`config.mk`:
```
export PLATFORM = asap7
export DESIGN_NAME = lif_neuron_array_flat
export DESIGN_NICKNAME = d
export VERILOG_FILES = /design/src/rtl/lif_pkg.sv /design/src/rtl/lif_neuron_array_if.sv /design/src/rtl/lif_update_core.sv /design/src/rtl/lif_neuron_array.sv /design/src/flat_wrapper.sv
export SDC_FILE = /design/constraint.sdc
export NUM_CORES = 1
export LEC_CHECK = 0
export ABC_AREA = 1
export ABC_CLOCK_PERIOD_IN_PS = 940
export BUFFER_PORTS_ARGS = -buffer_cell BUFx2_ASAP7_75t_R
export CAP_MARGIN = 20
export CORE_ASPECT_RATIO = 0.6
export CORE_UTILIZATION = 50
export CORNER = BC
export CTS_CLUSTER_SIZE = 16
export DETAILED_ROUTE_END_ITERATION = 10
export PLACE_DENSITY = 0.8
export RECOVER_POWER = 25
export SLEW_MARGIN = 0
export SYNTH_ARGS = -nofsm -noshare
export SYNTH_HDL_FRONTEND = slang
export SYNTH_SLANG_ARGS = --single-unit
```
`constraint.sdc`:
```
# times in ps, capacitances in fF
create_clock -name clk -period 940 [get_ports clk]
set_input_delay 47 -clock clk [delete_from_list [all_inputs] [get_ports clk]]
set_output_delay 47 -clock clk [all_outputs]
set_load 10 [all_outputs]
```
`src/rtl/lif_pkg.sv`:
```
`default_nettype none
// ---- lif_pkg : shared FSM encoding and arithmetic helpers for lif_neuron_array -- rev 1.0 ----
package lif_pkg;

  typedef logic [1:0] state_t;

  localparam state_t IDLE    = 2'd0;
  localparam state_t CAPTURE = 2'd1;
  localparam state_t UPDATE  = 2'd2;
  localparam state_t FINISH  = 2'd3;

  // Unsigned add clamped to 2^w-1; operands are zero-extended by the caller.
  function automatic logic [31:0] sat_add(input logic [31:0] a, input logic [31:0] b,
                                          input int unsigned w);
    logic [32:0] sum;
    logic [32:0] lim;
    sum = {1'b0, a} + {1'b0, b};
    lim = (33'd1 << w) - 33'd1;
    return (sum > lim) ? lim[31:0] : sum[31:0];
  endfunction

  function automatic logic [3:0] lowest_set(input logic [15:0] m);
    logic [3:0] idx;
    idx = 4'd0;
    for (int i = 15; i >= 0; i--) begin
      if (m[i]) idx = 4'(i);
    end
    return idx;
  endfunction

endpackage
`default_nettype wire

```
`src/rtl/lif_neuron_array_if.sv`:
```
`default_nettype none
// ---- lif_neuron_array_if : write / step / readback bus of the neuron array -- rev 1.0 ----
interface lif_neuron_array_if #(
  parameter int N_NEURONS = 8,
  parameter int W         = 8
);
  localparam int AW = (N_NEURONS > 1) ? $clog2(N_NEURONS) : 1;

  logic                 cur_we;
  logic [AW-1:0]        cur_addr;
  logic [W-1:0]         cur_data;
  logic                 wr_err;
  logic [W-1:0]         threshold;
  logic                 step_valid;
  logic                 step_ready;
  logic                 busy;
  logic                 done;
  logic [N_NEURONS-1:0] spike_vec;
  logic [AW-1:0]        rd_addr;
  logic [W-1:0]         rd_state;

  modport master (
    output cur_we, cur_addr, cur_data, threshold, step_valid, rd_addr,
    input  wr_err, step_ready, busy, done, spike_vec, rd_state
  );

  modport slave (
    input  cur_we, cur_addr, cur_data, threshold, step_valid, rd_addr,
    output wr_err, step_ready, busy, done, spike_vec, rd_state
  );
endinterface
`default_nettype wire

```
`src/rtl/lif_update_core.sv`:
```
`default_nettype none
// ---- lif_update_core : combinational leak/integrate/fire step for one neuron -- rev 1.0 ----
module lif_update_core
  import lif_pkg::*;
#(
  parameter int W          = 8,
  parameter int LEAK_SHIFT = 1,
  parameter int REFRACT    = 2,
  parameter int RW         = 2
) (
  input  logic [W-1:0]  mem,
  input  logic [W-1:0]  cur,
  input  logic [W-1:0]  threshold,
  input  logic [RW-1:0] refr,
  output logic [W-1:0]  mem_n,
  output logic [RW-1:0] refr_n,
  output logic          spike
);

  logic [W-1:0] leaked;
  logic [31:0]  sum;

  assign leaked = mem - (mem >> LEAK_SHIFT);
  assign sum    = sat_add(32'(leaked), 32'(cur), unsigned'(W));

  always_comb begin
    spike  = 1'b0;
    mem_n  = mem;
    refr_n = refr;
    if (refr != '0) begin
      refr_n = refr - RW'(1);
      mem_n  = '0;
    end else if (sum >= 32'(threshold)) begin
      spike  = 1'b1;
      mem_n  = '0;
      refr_n = RW'(REFRACT);
    end else begin
      mem_n  = sum[W-1:0];
    end
  end

endmodule
`default_nettype wire

```
`src/rtl/lif_neuron_array.sv`:
```
`default_nettype none
// ---- lif_neuron_array : time-multiplexed sparse-scan LIF neuron array -- rev 1.0 ----
module lif_neuron_array
  import lif_pkg::*;
#(
  parameter int N_NEURONS     = 8,
  parameter int W             = 8,
  parameter int LEAK_SHIFT    = 1,
  parameter int REFRACT       = 2,
  parameter int CLEAR_ON_STEP = 0
) (
  input logic clk,
  input logic rst_n,
  lif_neuron_array_if.slave bus
);

  localparam int AW = (N_NEURONS > 1) ? $clog2(N_NEURONS) : 1;
  localparam int RW = (REFRACT > 0) ? $clog2(REFRACT + 1) : 1;

  state_t               state;
  logic [N_NEURONS-1:0] mask;
  logic [N_NEURONS-1:0] acc;
  logic [N_NEURONS-1:0] capture_mask;
  logic [N_NEURONS-1:0] spike_vec;
  logic [W-1:0]         thr;
  logic [W-1:0]         rd_state;
  logic                 wr_err;
  logic                 addr_ok;

  logic [W-1:0]  mem  [N_NEURONS];
  logic [W-1:0]  cur  [N_NEURONS];
  logic [RW-1:0] refr [N_NEURONS];

  logic [3:0]    idx;
  logic [W-1:0]  sel_mem;
  logic [W-1:0]  sel_cur;
  logic [RW-1:0] sel_refr;
  logic [W-1:0]  rd_mux;
  logic [W-1:0]  mem_n;
  logic [RW-1:0] refr_n;
  logic          spike;

  assign idx     = lowest_set(16'(mask));
  assign addr_ok = 32'(bus.cur_addr) < 32'(N_NEURONS);

  always_comb begin
    sel_mem      = '0;
    sel_cur      = '0;
    sel_refr     = '0;
    rd_mux       = '0;
    capture_mask = '0;
    for (int i = 0; i < N_NEURONS; i++) begin
      capture_mask[i] = (cur[i] != '0) | (mem[i] != '0) | (refr[i] != '0);
      if (idx == 4'(i)) begin
        sel_mem  = mem[i];
        sel_cur  = cur[i];
        sel_refr = refr[i];
      end
      if (bus.rd_addr == AW'(i)) rd_mux = mem[i];
    end
  end

  lif_update_core #(
    .W          (W),
    .LEAK_SHIFT (LEAK_SHIFT),
    .REFRACT    (REFRACT),
    .RW         (RW)
  ) u_core (
    .mem       (sel_mem),
    .cur       (sel_cur),
    .threshold (thr),
    .refr      (sel_refr),
    .mem_n     (mem_n),
    .refr_n    (refr_n),
    .spike     (spike)
  );

  always_ff @(posedge clk) begin
    if (!rst_n) begin
      state     <= IDLE;
      mask      <= '0;
      acc       <= '0;
      thr       <= '0;
      spike_vec <= '0;
      rd_state  <= '0;
      wr_err    <= 1'b0;
      for (int i = 0; i < N_NEURONS; i++) begin
        mem[i]  <= '0;
        cur[i]  <= '0;
        refr[i] <= '0;
      end
    end else begin
      rd_state <= rd_mux;
      wr_err   <= 1'b0;
      // Writes land only while idle, which includes the step accept cycle.
      if (bus.cur_we) begin
        if (state == IDLE && addr_ok) begin
          for (int i = 0; i < N_NEURONS; i++) begin
            if (bus.cur_addr == AW'(i)) cur[i] <= bus.cur_data;
          end
        end else begin
          wr_err <= 1'b1;
        end
      end
      case (state)
        IDLE: begin
          if (bus.step_valid) state <= CAPTURE;
        end
        CAPTURE: begin
          thr   <= bus.threshold;
          mask  <= capture_mask;
          acc   <= '0;
          state <= UPDATE;
        end
        UPDATE: begin
          if (mask == '0) begin
            state <= FINISH;
          end else begin
            for (int i = 0; i < N_NEURONS; i++) begin
              if (idx == 4'(i)) begin
                mem[i]  <= mem_n;
                refr[i] <= refr_n;
                acc[i]  <= spike;
                mask[i] <= 1'b0;
                if (CLEAR_ON_STEP != 0) cur[i] <= '0;
              end
            end
          end
        end
        default: begin
          spike_vec <= acc;
          state     <= IDLE;
        end
      endcase
    end
  end

  assign bus.busy       = (state != IDLE);
  assign bus.step_ready = (state == IDLE);
  assign bus.done       = (state == FINISH);
  assign bus.wr_err     = wr_err;
  assign bus.spike_vec  = spike_vec;
  assign bus.rd_state   = rd_state;

endmodule
`default_nettype wire
```
`src/flat_wrapper.sv`:
```
// flat-port wrapper written by rule: the top's interface ports become plain ports
module lif_neuron_array_flat import lif_pkg::*;
#(
  parameter int N_NEURONS     = 8,
  parameter int W             = 8,
  parameter int LEAK_SHIFT    = 1,
  parameter int REFRACT       = 2,
  parameter int CLEAR_ON_STEP = 0
)
  (clk, rst_n, bus_cur_we, bus_cur_addr, bus_cur_data, bus_threshold, bus_step_valid, bus_rd_addr, bus_wr_err, bus_step_ready, bus_busy, bus_done, bus_spike_vec, bus_rd_state);
  lif_neuron_array_if #(.N_NEURONS(N_NEURONS), .W(W)) bus_i ();
  input logic clk;
  input logic rst_n;
  input wire logic [$bits(bus_i.cur_we)-1:0] bus_cur_we;
  input wire logic [$bits(bus_i.cur_addr)-1:0] bus_cur_addr;
  input wire logic [$bits(bus_i.cur_data)-1:0] bus_cur_data;
  input wire logic [$bits(bus_i.threshold)-1:0] bus_threshold;
  input wire logic [$bits(bus_i.step_valid)-1:0] bus_step_valid;
  input wire logic [$bits(bus_i.rd_addr)-1:0] bus_rd_addr;
  output wire logic [$bits(bus_i.wr_err)-1:0] bus_wr_err;
  output wire logic [$bits(bus_i.step_ready)-1:0] bus_step_ready;
  output wire logic [$bits(bus_i.busy)-1:0] bus_busy;
  output wire logic [$bits(bus_i.done)-1:0] bus_done;
  output wire logic [$bits(bus_i.spike_vec)-1:0] bus_spike_vec;
  output wire logic [$bits(bus_i.rd_state)-1:0] bus_rd_state;
  assign bus_i.cur_we = bus_cur_we;
  assign bus_i.cur_addr = bus_cur_addr;
  assign bus_i.cur_data = bus_cur_data;
  assign bus_i.threshold = bus_threshold;
  assign bus_i.step_valid = bus_step_valid;
  assign bus_i.rd_addr = bus_rd_addr;
  assign bus_wr_err = bus_i.wr_err;
  assign bus_step_ready = bus_i.step_ready;
  assign bus_busy = bus_i.busy;
  assign bus_done = bus_i.done;
  assign bus_spike_vec = bus_i.spike_vec;
  assign bus_rd_state = bus_i.rd_state;
  lif_neuron_array #(.N_NEURONS(N_NEURONS), .W(W), .LEAK_SHIFT(LEAK_SHIFT), .REFRACT(REFRACT), .CLEAR_ON_STEP(CLEAR_ON_STEP)) u_core (.clk(clk), .rst_n(rst_n), .bus(bus_i));
endmodule
```
==> flow_summary.ini, run 1 <==
[power]
max-vdd-ir-drop_mv = 2.05
comb_power_share_pct = 25.2
power.net_switching_mw = 0.316
p_int_mw = 0.557
power.switching_fraction_pct = 36.2
pwr_density_cell_nw_per_um2 = 5240
cellLeakagePower_nw = 105
pwr-share-seq_pct = 37.6
clock_power_share_pct = 37.2

[drt]
first_iter_violations = 407
m4RoutedLength_um = 979
postRouteAntennaNets = 0
via_cell_ratio = 8.69
routedLengthm2_um = 1550
route.detailed.drc = 0
top_signal_layer_used = M6
route.vias.total = 11900
m3_length_um = 1600
routed_wirelength_um = 4230
avgRoutedWirePerCell_um = 3.08
drt_pass1_iterations = 4

[setup_path]
cp-start-kind = flip-flop
timing.critical_path.max_delay_family = simple AND/OR/NAND/NOR gates
critical_path.most_common_cell = FAx1_ASAP7_75t_R
worst_setup_path_end_kind = flip-flop
crit_path_max_fanout = 26
crit_path_top_delay_cell = NAND3x1_ASAP7_75t_R
setup.worst_path.class = reg2reg
critPathBufInv = 4
crit_arrival_ps = 835
delay_of_the_slowest_critical_path_stage_ps = 73
crit_required_ps = 985

[logic_synthesis]
synthDominantAreaCellType = DFFHQNx1_ASAP7_75t_R
synthFlopType = DFFHQNx1_ASAP7_75t_R
netlist_top_cells_area = DFFHQNx1_ASAP7_75t_R 35%, INVx1_ASAP7_75t_R 6.5%, OAI22x1_ASAP7_75t_R 6.1%
syn-instance-count = 1229
syn_avg_cell_area_sq_um = 0.127
postSynthRegisterBits = 187
synthArstFlopShare_pct = 0
ys_top_cells_by_count = 232 x INVx1_ASAP7_75t_R, 187 x DFFHQNx1_ASAP7_75t_R, 100 x NOR2x1_ASAP7_75t_R
synth.cell_area_sq_um = 156
synth_warnings = 1
synthesis.nets = 1259
synth.yosys.seq_area_share_pct = 35.0
yosysMostFrequentCell = INVx1_ASAP7_75t_R
synthDistinctLibCells = 41
synth_top_cell_area_share_pct = 35.0

[timing]
worst_slew_pin_slew_ps = 214
max_freq_ghz = 1.27
layout_setup_ws_ps = 150
slew_violations = 0
fin_hold_ws_ps = 6.14
fin_setup_tns_ps = 0
hold_viol_final = 0
clock_skew_ps = 9.87
timing.final.crit_period_ps = 790
rsz0062_at_grt = no
timing.max_slew.rel_slack_pct = 33.2
final.period_utilization_pct = 84.0
finalSetupViolCount = 0

[clock_tree]
cts_tree = built
cts_made_buffers = 17
clkLatencyLatePin_ps = 66
clock-sinks = 187
cts.clk_slew.worst_paths_ps = 13
cts.htree.levels = 4
cts_resized = 0
cts.root.buffer_cell = BUFx8_ASAP7_75t_R
number_of_setup_buffers_added_after_cts = 0
cts-root-to-sink-buffers = 2

[floorplanning]
die_height_um = 15.7
floorplan.initialDensity_pct = 50.8
die-width_um = 24.8
core_area_sq_um = 307
die-area_sq_um = 389
placementRows = 50
io_pins = 46

[place]
placement.io_buffers = 45
placedInstanceArea_sq_um = 158
dp_hpwl_um = 3270
place_ws_ps = 174
routabilityCongestion = 0.673

[grt]
globalRoute.totalOverflow = 0
grt_pass1_wl_um = 6130
number_of_global_route_vias_before_repair = 10100
grt_max_degree = 59
grt_use_total_pct = 13.1

[final_layout]
num-nets-final = 1289
layout.filler_cells = 1465
antenna-diode-count = 0
layout_cell_share_with_drive_strength_beyond_1_pct = 16.1
postLayoutCellArea_sq_um = 167
area.growth.synth_to_final_pct = 6.83

[job]
cap_viol_max_count = 0

[run_status]
status = finished, final reports clean

[hold_path]
hold_path.class = in2reg
==> power groups by stage <==
stage	logic [mW]	clock network (mW)	registers, mW
4_1_cts	0.215	0.324	0.328
3_3_place_gp	0.213	0	0.337
5_1_grt	0.224	0.335	0.329
6_report	0.220	0.325	0.328
3_5_place_dp	0.215	0	0.337
2_1_floorplan	0.202	0	0.335
==> worst paths after layout <==
| check | start | endpoint | slack (ps) | cells past startpoint |
|---|---|---|---|---|
| setup / recovery | u_core.mask[5]$_SDFFE_PN0P_ | u_core.mem[0][3]$_SDFFCE_PN0P_ | 150 | 25 |
| hold / removal | bus_threshold[0] | u_core.thr[0]$_SDFFE_PN0P_ | 6 | 2 |
| setup reg to reg | u_core.mask[5]$_SDFFE_PN0P_ | u_core.mem[0][3]$_SDFFCE_PN0P_ | 150 | 25 |
| hold reg to reg | u_core.bus.spike_vec[6]$_SDFFE_PN0N_ | u_core.bus.spike_vec[6]$_SDFFE_PN0N_ | 37 | 1 |
==> timing repair <==
| item | in CTS | in global routing |
|---|---|---|
| hold endpoints to repair | 4 | 3 |
| setup endpoints to repair | 0 | 0 |
| hold buffers | 4 | 3 |
==> worst register-to-register path, stage by stage, from the launching register on <==
cell and delay (ps):
DFFHQNx1_ASAP7_75t_R 56, NAND2x2_ASAP7_75t_R 19, NOR2x1_ASAP7_75t_R 16, NOR2x2_ASAP7_75t_R 51, INVx3_ASAP7_75t_R 62, NAND3x1_ASAP7_75t_R 80, INVx1_ASAP7_75t_R 45, AO21x1_ASAP7_75t_R 25
OR5x1_ASAP7_75t_R 40, NAND2x1_ASAP7_75t_R 18, FAx1_ASAP7_75t_R 16, INVx1_ASAP7_75t_R 13, FAx1_ASAP7_75t_R 18, FAx1_ASAP7_75t_R 40, FAx1_ASAP7_75t_R 32, INVx1_ASAP7_75t_R 22
OAI21x1_ASAP7_75t_R 12, NAND2x1_ASAP7_75t_R 13, OAI21x1_ASAP7_75t_R 19, XOR2x2_ASAP7_75t_R 31, NOR2x1_ASAP7_75t_R 12, NAND3x1_ASAP7_75t_R 17, NOR2x2_ASAP7_75t_R 13, NOR3x2_ASAP7_75t_R 49
NAND2x2_ASAP7_75t_R 37, OAI22x1_ASAP7_75t_R 17
==> through the flow <==
stage               util (%)  total power, mW  instances
finish                  54.3            0.873       1372
global route            54.3            0.888       1372
CTS                     54.2            0.867       1369
detailed placement      51.6            0.552       1333
global placement        51.6            0.551       1333
floorplan                  -            0.537       1229
==> kinds of logic after synthesis <==
logic type      synth area share (%)
compound gates                  26.8
xor+xnor                        1.97
fa+ha+maj                      0.524
flops                           35.0
simple gates                    26.7
buf+inv                         9.01
==> flip-flops by register name, summed over array words and instances (netlist names), 2 cells and up <==
register and flops:
u_core.bus.rd_state 8, u_core.mem 64, u_core.acc 8, u_core.thr 8
u_core.state 2, u_core.bus.spike_vec 8, u_core.refr 16, u_core.cur 64
u_core.mask 8
==> metal layers <==
metal,vias to the layer above,global-route usage [%]
M5,30,1.58
M7,-,0
M4,93,9.36
M2,6258,33.5
M1,4251,-
M3,1296,20.0
M6,0,0.757
==> cell usage in the layout (no fill, tap or decap), drive strengths merged, types with 4 or more instances in the layout <==
| cell type | n |
|---|---|
| NAND2 | 110 |
| AND5 | 17 |
| AO221 | 16 |
| AOI211 | 8 |
| AO32 | 28 |
| XOR2 | 15 |
| OA211 | 8 |
| INV | 243 |
| AOI22 | 9 |
| OR5 | 4 |
| AND4 | 18 |
| AO21 | 50 |
| BUF | 73 |
| OAI21 | 44 |
| OR4 | 10 |
| OAI22 | 65 |
| XNOR2 | 4 |
| FA | 4 |
| AOI21 | 42 |
| AND2 | 29 |
| NOR2 | 109 |
| OA21 | 35 |
| NOR3 | 17 |
| AND3 | 43 |
| AO22 | 36 |
| DFFHQN | 187 |
| NAND3 | 40 |
==> area by class of cell <==
class	instances	area (sq um)	area share, %
Clock inverter	12	1.92	1.16
Clock buffer	20	5.73	3.44
Sequential cell	187	54.5	32.7
Tap cell	100	2.92	1.75
Inverter	234	10.3	6.17
Multi-Input combinational cell	766	87.4	52.4
Timing Repair Buffer	53	3.86	2.32
(Power assumes the default switching activity.)
==> run 2, diff against run 1 <==
--- a/config.mk
+++ b/config.mk
@@ -6,7 +6,7 @@
 export NUM_CORES = 1
 export LEC_CHECK = 0
 export ABC_AREA = 1
-export ABC_CLOCK_PERIOD_IN_PS = 940
+export ABC_CLOCK_PERIOD_IN_PS = 640
 export BUFFER_PORTS_ARGS = -buffer_cell BUFx2_ASAP7_75t_R
 export CAP_MARGIN = 20
 export CORE_ASPECT_RATIO = 0.6
@@ -14,7 +14,7 @@
 export CORNER = BC
 export CTS_CLUSTER_SIZE = 16
 export DETAILED_ROUTE_END_ITERATION = 10
-export PLACE_DENSITY = 0.8
+export PLACE_DENSITY = 0.82
 export RECOVER_POWER = 25
 export SLEW_MARGIN = 0
 export SYNTH_ARGS = -nofsm -noshare
==> constraint.sdc (replaced) <==
# times in ps, capacitances in fF
create_clock -name clk -period 640 [get_ports clk]
set_input_delay 32 -clock clk [delete_from_list [all_inputs] [get_ports clk]]
set_output_delay 32 -clock clk [all_outputs]
set_load 10 [all_outputs]
==> run 2 against run 1 <==
Via count is 3.9% higher. Cell area grew 5.2%. Combinational power grew 76%. Worst hold slack got worse by 2.4 ps. Largest cell class unchanged.
==> flow_summary.ini, run 2 (same netlist as run 1, synthesis figures left out) <==
[drt]
first_iter_violations = 413
postRouteAntennaNets = 0
route.detailed.drc = 0
avgRoutedWirePerCell_um = 2.92
route.vias.total = 12400
drt_pass1_iterations = 6
routed_wirelength_um = 4230
via_cell_ratio = 8.57

[setup_path]
crit_path_top_delay_cell = DFFHQNx2_ASAP7_75t_R
critical_path.most_common_cell = OAI21x1_ASAP7_75t_R
setup.worst_path.class = reg2reg
crit_path_max_fanout = 24
cp-start-kind = flip-flop
crit_arrival_ps = 669
delay_of_the_slowest_critical_path_stage_ps = 50
crit_required_ps = 686
worst_setup_path_end_kind = flip-flop

[grt]
globalRoute.busiestLayer = M2
use_m2_pct = 33.1
grt.m4_usage_pct = 9.13
grt_use_total_pct = 12.9
grt_max_degree = 59
grt_pass1_wl_um = 6080
number_of_global_route_vias_before_repair = 10300
globalRoute.totalOverflow = 0
grt_use_m3_pct = 19.7

[run_status]
status = finished, final reports clean

[timing]
finalSetupViolCount = 0
timing.final.crit_period_ps = 623
final.period_utilization_pct = 97.4
timing.max_slew.rel_slack_pct = 47.0
slew_violations = 0
worst_slew_pin_slew_ps = 169
clock_skew_ps = 9.29
hold_viol_final = 0
layout_setup_ws_ps = 16.8
max_freq_ghz = 1.60

[clock_tree]
cts.root.buffer_cell = BUFx8_ASAP7_75t_R
cts.clk_slew.worst_paths_ps = 14
cts-root-to-sink-buffers = 2
cts_tree = built
cts.htree.levels = 4
cts_made_buffers = 17
clkLatencyLatePin_ps = 66
clock-sinks = 187

[power]
power.switching_fraction_pct = 35.7
p_int_mw = 0.898
power.net_switching_mw = 0.498
pwr-share-seq_pct = 34.5
clock_power_share_pct = 37.8
max-vdd-ir-drop_mv = 3.60
cellLeakagePower_nw = 113
comb_power_share_pct = 27.7
pwr_density_cell_nw_per_um2 = 7960
report.power.total_mw = 1.40

[final_layout]
postLayoutCellArea_sq_um = 175
most-common-layout-cells = 231 x INVx1_ASAP7_75t_R, 184 x DFFHQNx1_ASAP7_75t_R, 100 x NOR2x1_ASAP7_75t_R, 94 x NAND2x1_ASAP7_75t_R, 72 x BUFx2_ASAP7_75t_R
instances_no_fill = 1446
num-nets-final = 1363
antenna-diode-count = 0
registers_with_the_most_flip_flops = u_core.cur x64, u_core.mem x64, u_core.refr x16
finish.utilization_pct = 57.1
commonest_non_fill_non_tap_cell_in_the_layout = INVx1_ASAP7_75t_R
layout_cell_share_with_drive_strength_beyond_1_pct = 21.3
area.growth.synth_to_final_pct = 12.3

[floorplanning]
die-width_um = 24.8
die-area_sq_um = 389
core_area_sq_um = 307
placementRows = 50
die_height_um = 15.7
floorplan.initialDensity_pct = 50.8
io_pins = 46

[place]
dp_cells = 1349
placedInstanceArea_sq_um = 160
dp_hpwl_um = 3250
placement.io_buffers = 45
place_ws_ps = -28.7
routabilityCongestion = 0.672

[job]
cap_viol_max_count = 0

[hold_path]
hold_path.class = in2reg
[run 2: cell types whose count changed in the layout (fill, tap and decap cells not counted), moves of 2 or more]
cell                      previous run  this run
BUFx2_ASAP7_75t_R                   54        72
BUFx24_ASAP7_75t_R                   0         2
BUFx3_ASAP7_75t_R                    0        49
BUFx6f_ASAP7_75t_R                   0         4
CKINVDCx10_ASAP7_75t_R               0         2
CKINVDCx6p67_ASAP7_75t_R             2         4
DFFHQNx1_ASAP7_75t_R               187       184
DFFHQNx2_ASAP7_75t_R                 0         3
INVx5_ASAP7_75t_R                    4         1
NAND3x1_ASAP7_75t_R                 40        38
NAND3x2_ASAP7_75t_R                  0         2
[run 2: power by group through the flow]
stage | Combinational (mW) | Clock [mW] | Sequential (mW)
final | 0.387 | 0.527 | 0.482
after global routing | 0.393 | 0.540 | 0.482
after CTS | 0.348 | 0.524 | 0.482
after detailed placement | 0.329 | 0 | 0.495
after global placement | 0.328 | 0 | 0.495
after floorplan | 0.296 | 0 | 0.493
[run 2: area by class of cell]
class | instances | area, sq um
fill | 1434 | 132
multi-input combinational | 766 | 87.7
sequential | 187 | 54.6
timing repair buffer | 127 | 10.4
inverter | 234 | 10.3
clock buffer | 19 | 6.18
clock inverter | 13 | 3.06
tap | 100 | 2.92
[run 2: timing repair]
item	CTS	global route
setup endpoints to repair	66	80
hold buffers	26	1
gates cloned	0	0
endpoints found under the hold margin	58	1
pin swaps	3	12
resized for setup	1	15
setup buffers	7	31
[run 2: worst paths after layout]
kind	from	to	slack, ps	cells after the start
max	u_core.mask[0]$_SDFFE_PN0P_	u_core.refr[6][1]$_DFFE_PP_	17	31
min	bus_cur_data[1]	u_core.cur[0][9]$_SDFFCE_PN0P_	4	3
max reg2reg	u_core.mask[0]$_SDFFE_PN0P_	u_core.refr[6][1]$_DFFE_PP_	17	31
min reg2reg	u_core.bus.spike_vec[6]$_SDFFE_PN0N_	u_core.bus.spike_vec[6]$_SDFFE_PN0N_	36	1
[run 2: worst max-delay path, delay by kind of cell, from the launching register on]
family                   cells  cell delay [ps]
AO/OA/AOI/OAI               10              165
XOR/XNOR                     1               27
adder cells (fa/ha/maj)      3               64
buffers and inverters        6              109
flip-flops                   1               50
AND/OR/NAND/NOR             11              175
[run 2: metrics by stage]
| stage | hold WS, ps | setup TNS, ps |
|---|---|---|
| after floorplan | 32.6 | 0 |
| after global placement | 36.1 | -900 |
| after detailed placement | 36.4 | -1486 |
| after CTS | 0.229 | 0 |
| after global routing | 1.41 | -0.522 |
| final | 3.71 | 0 |
[run 2: metal layers]
layer  part of all wire [%]  wire [um]
M7                        0          0
M6                     0.35         15
M5                      1.5         65
M4                       23        968
M3                       39       1630
M2                       37       1540
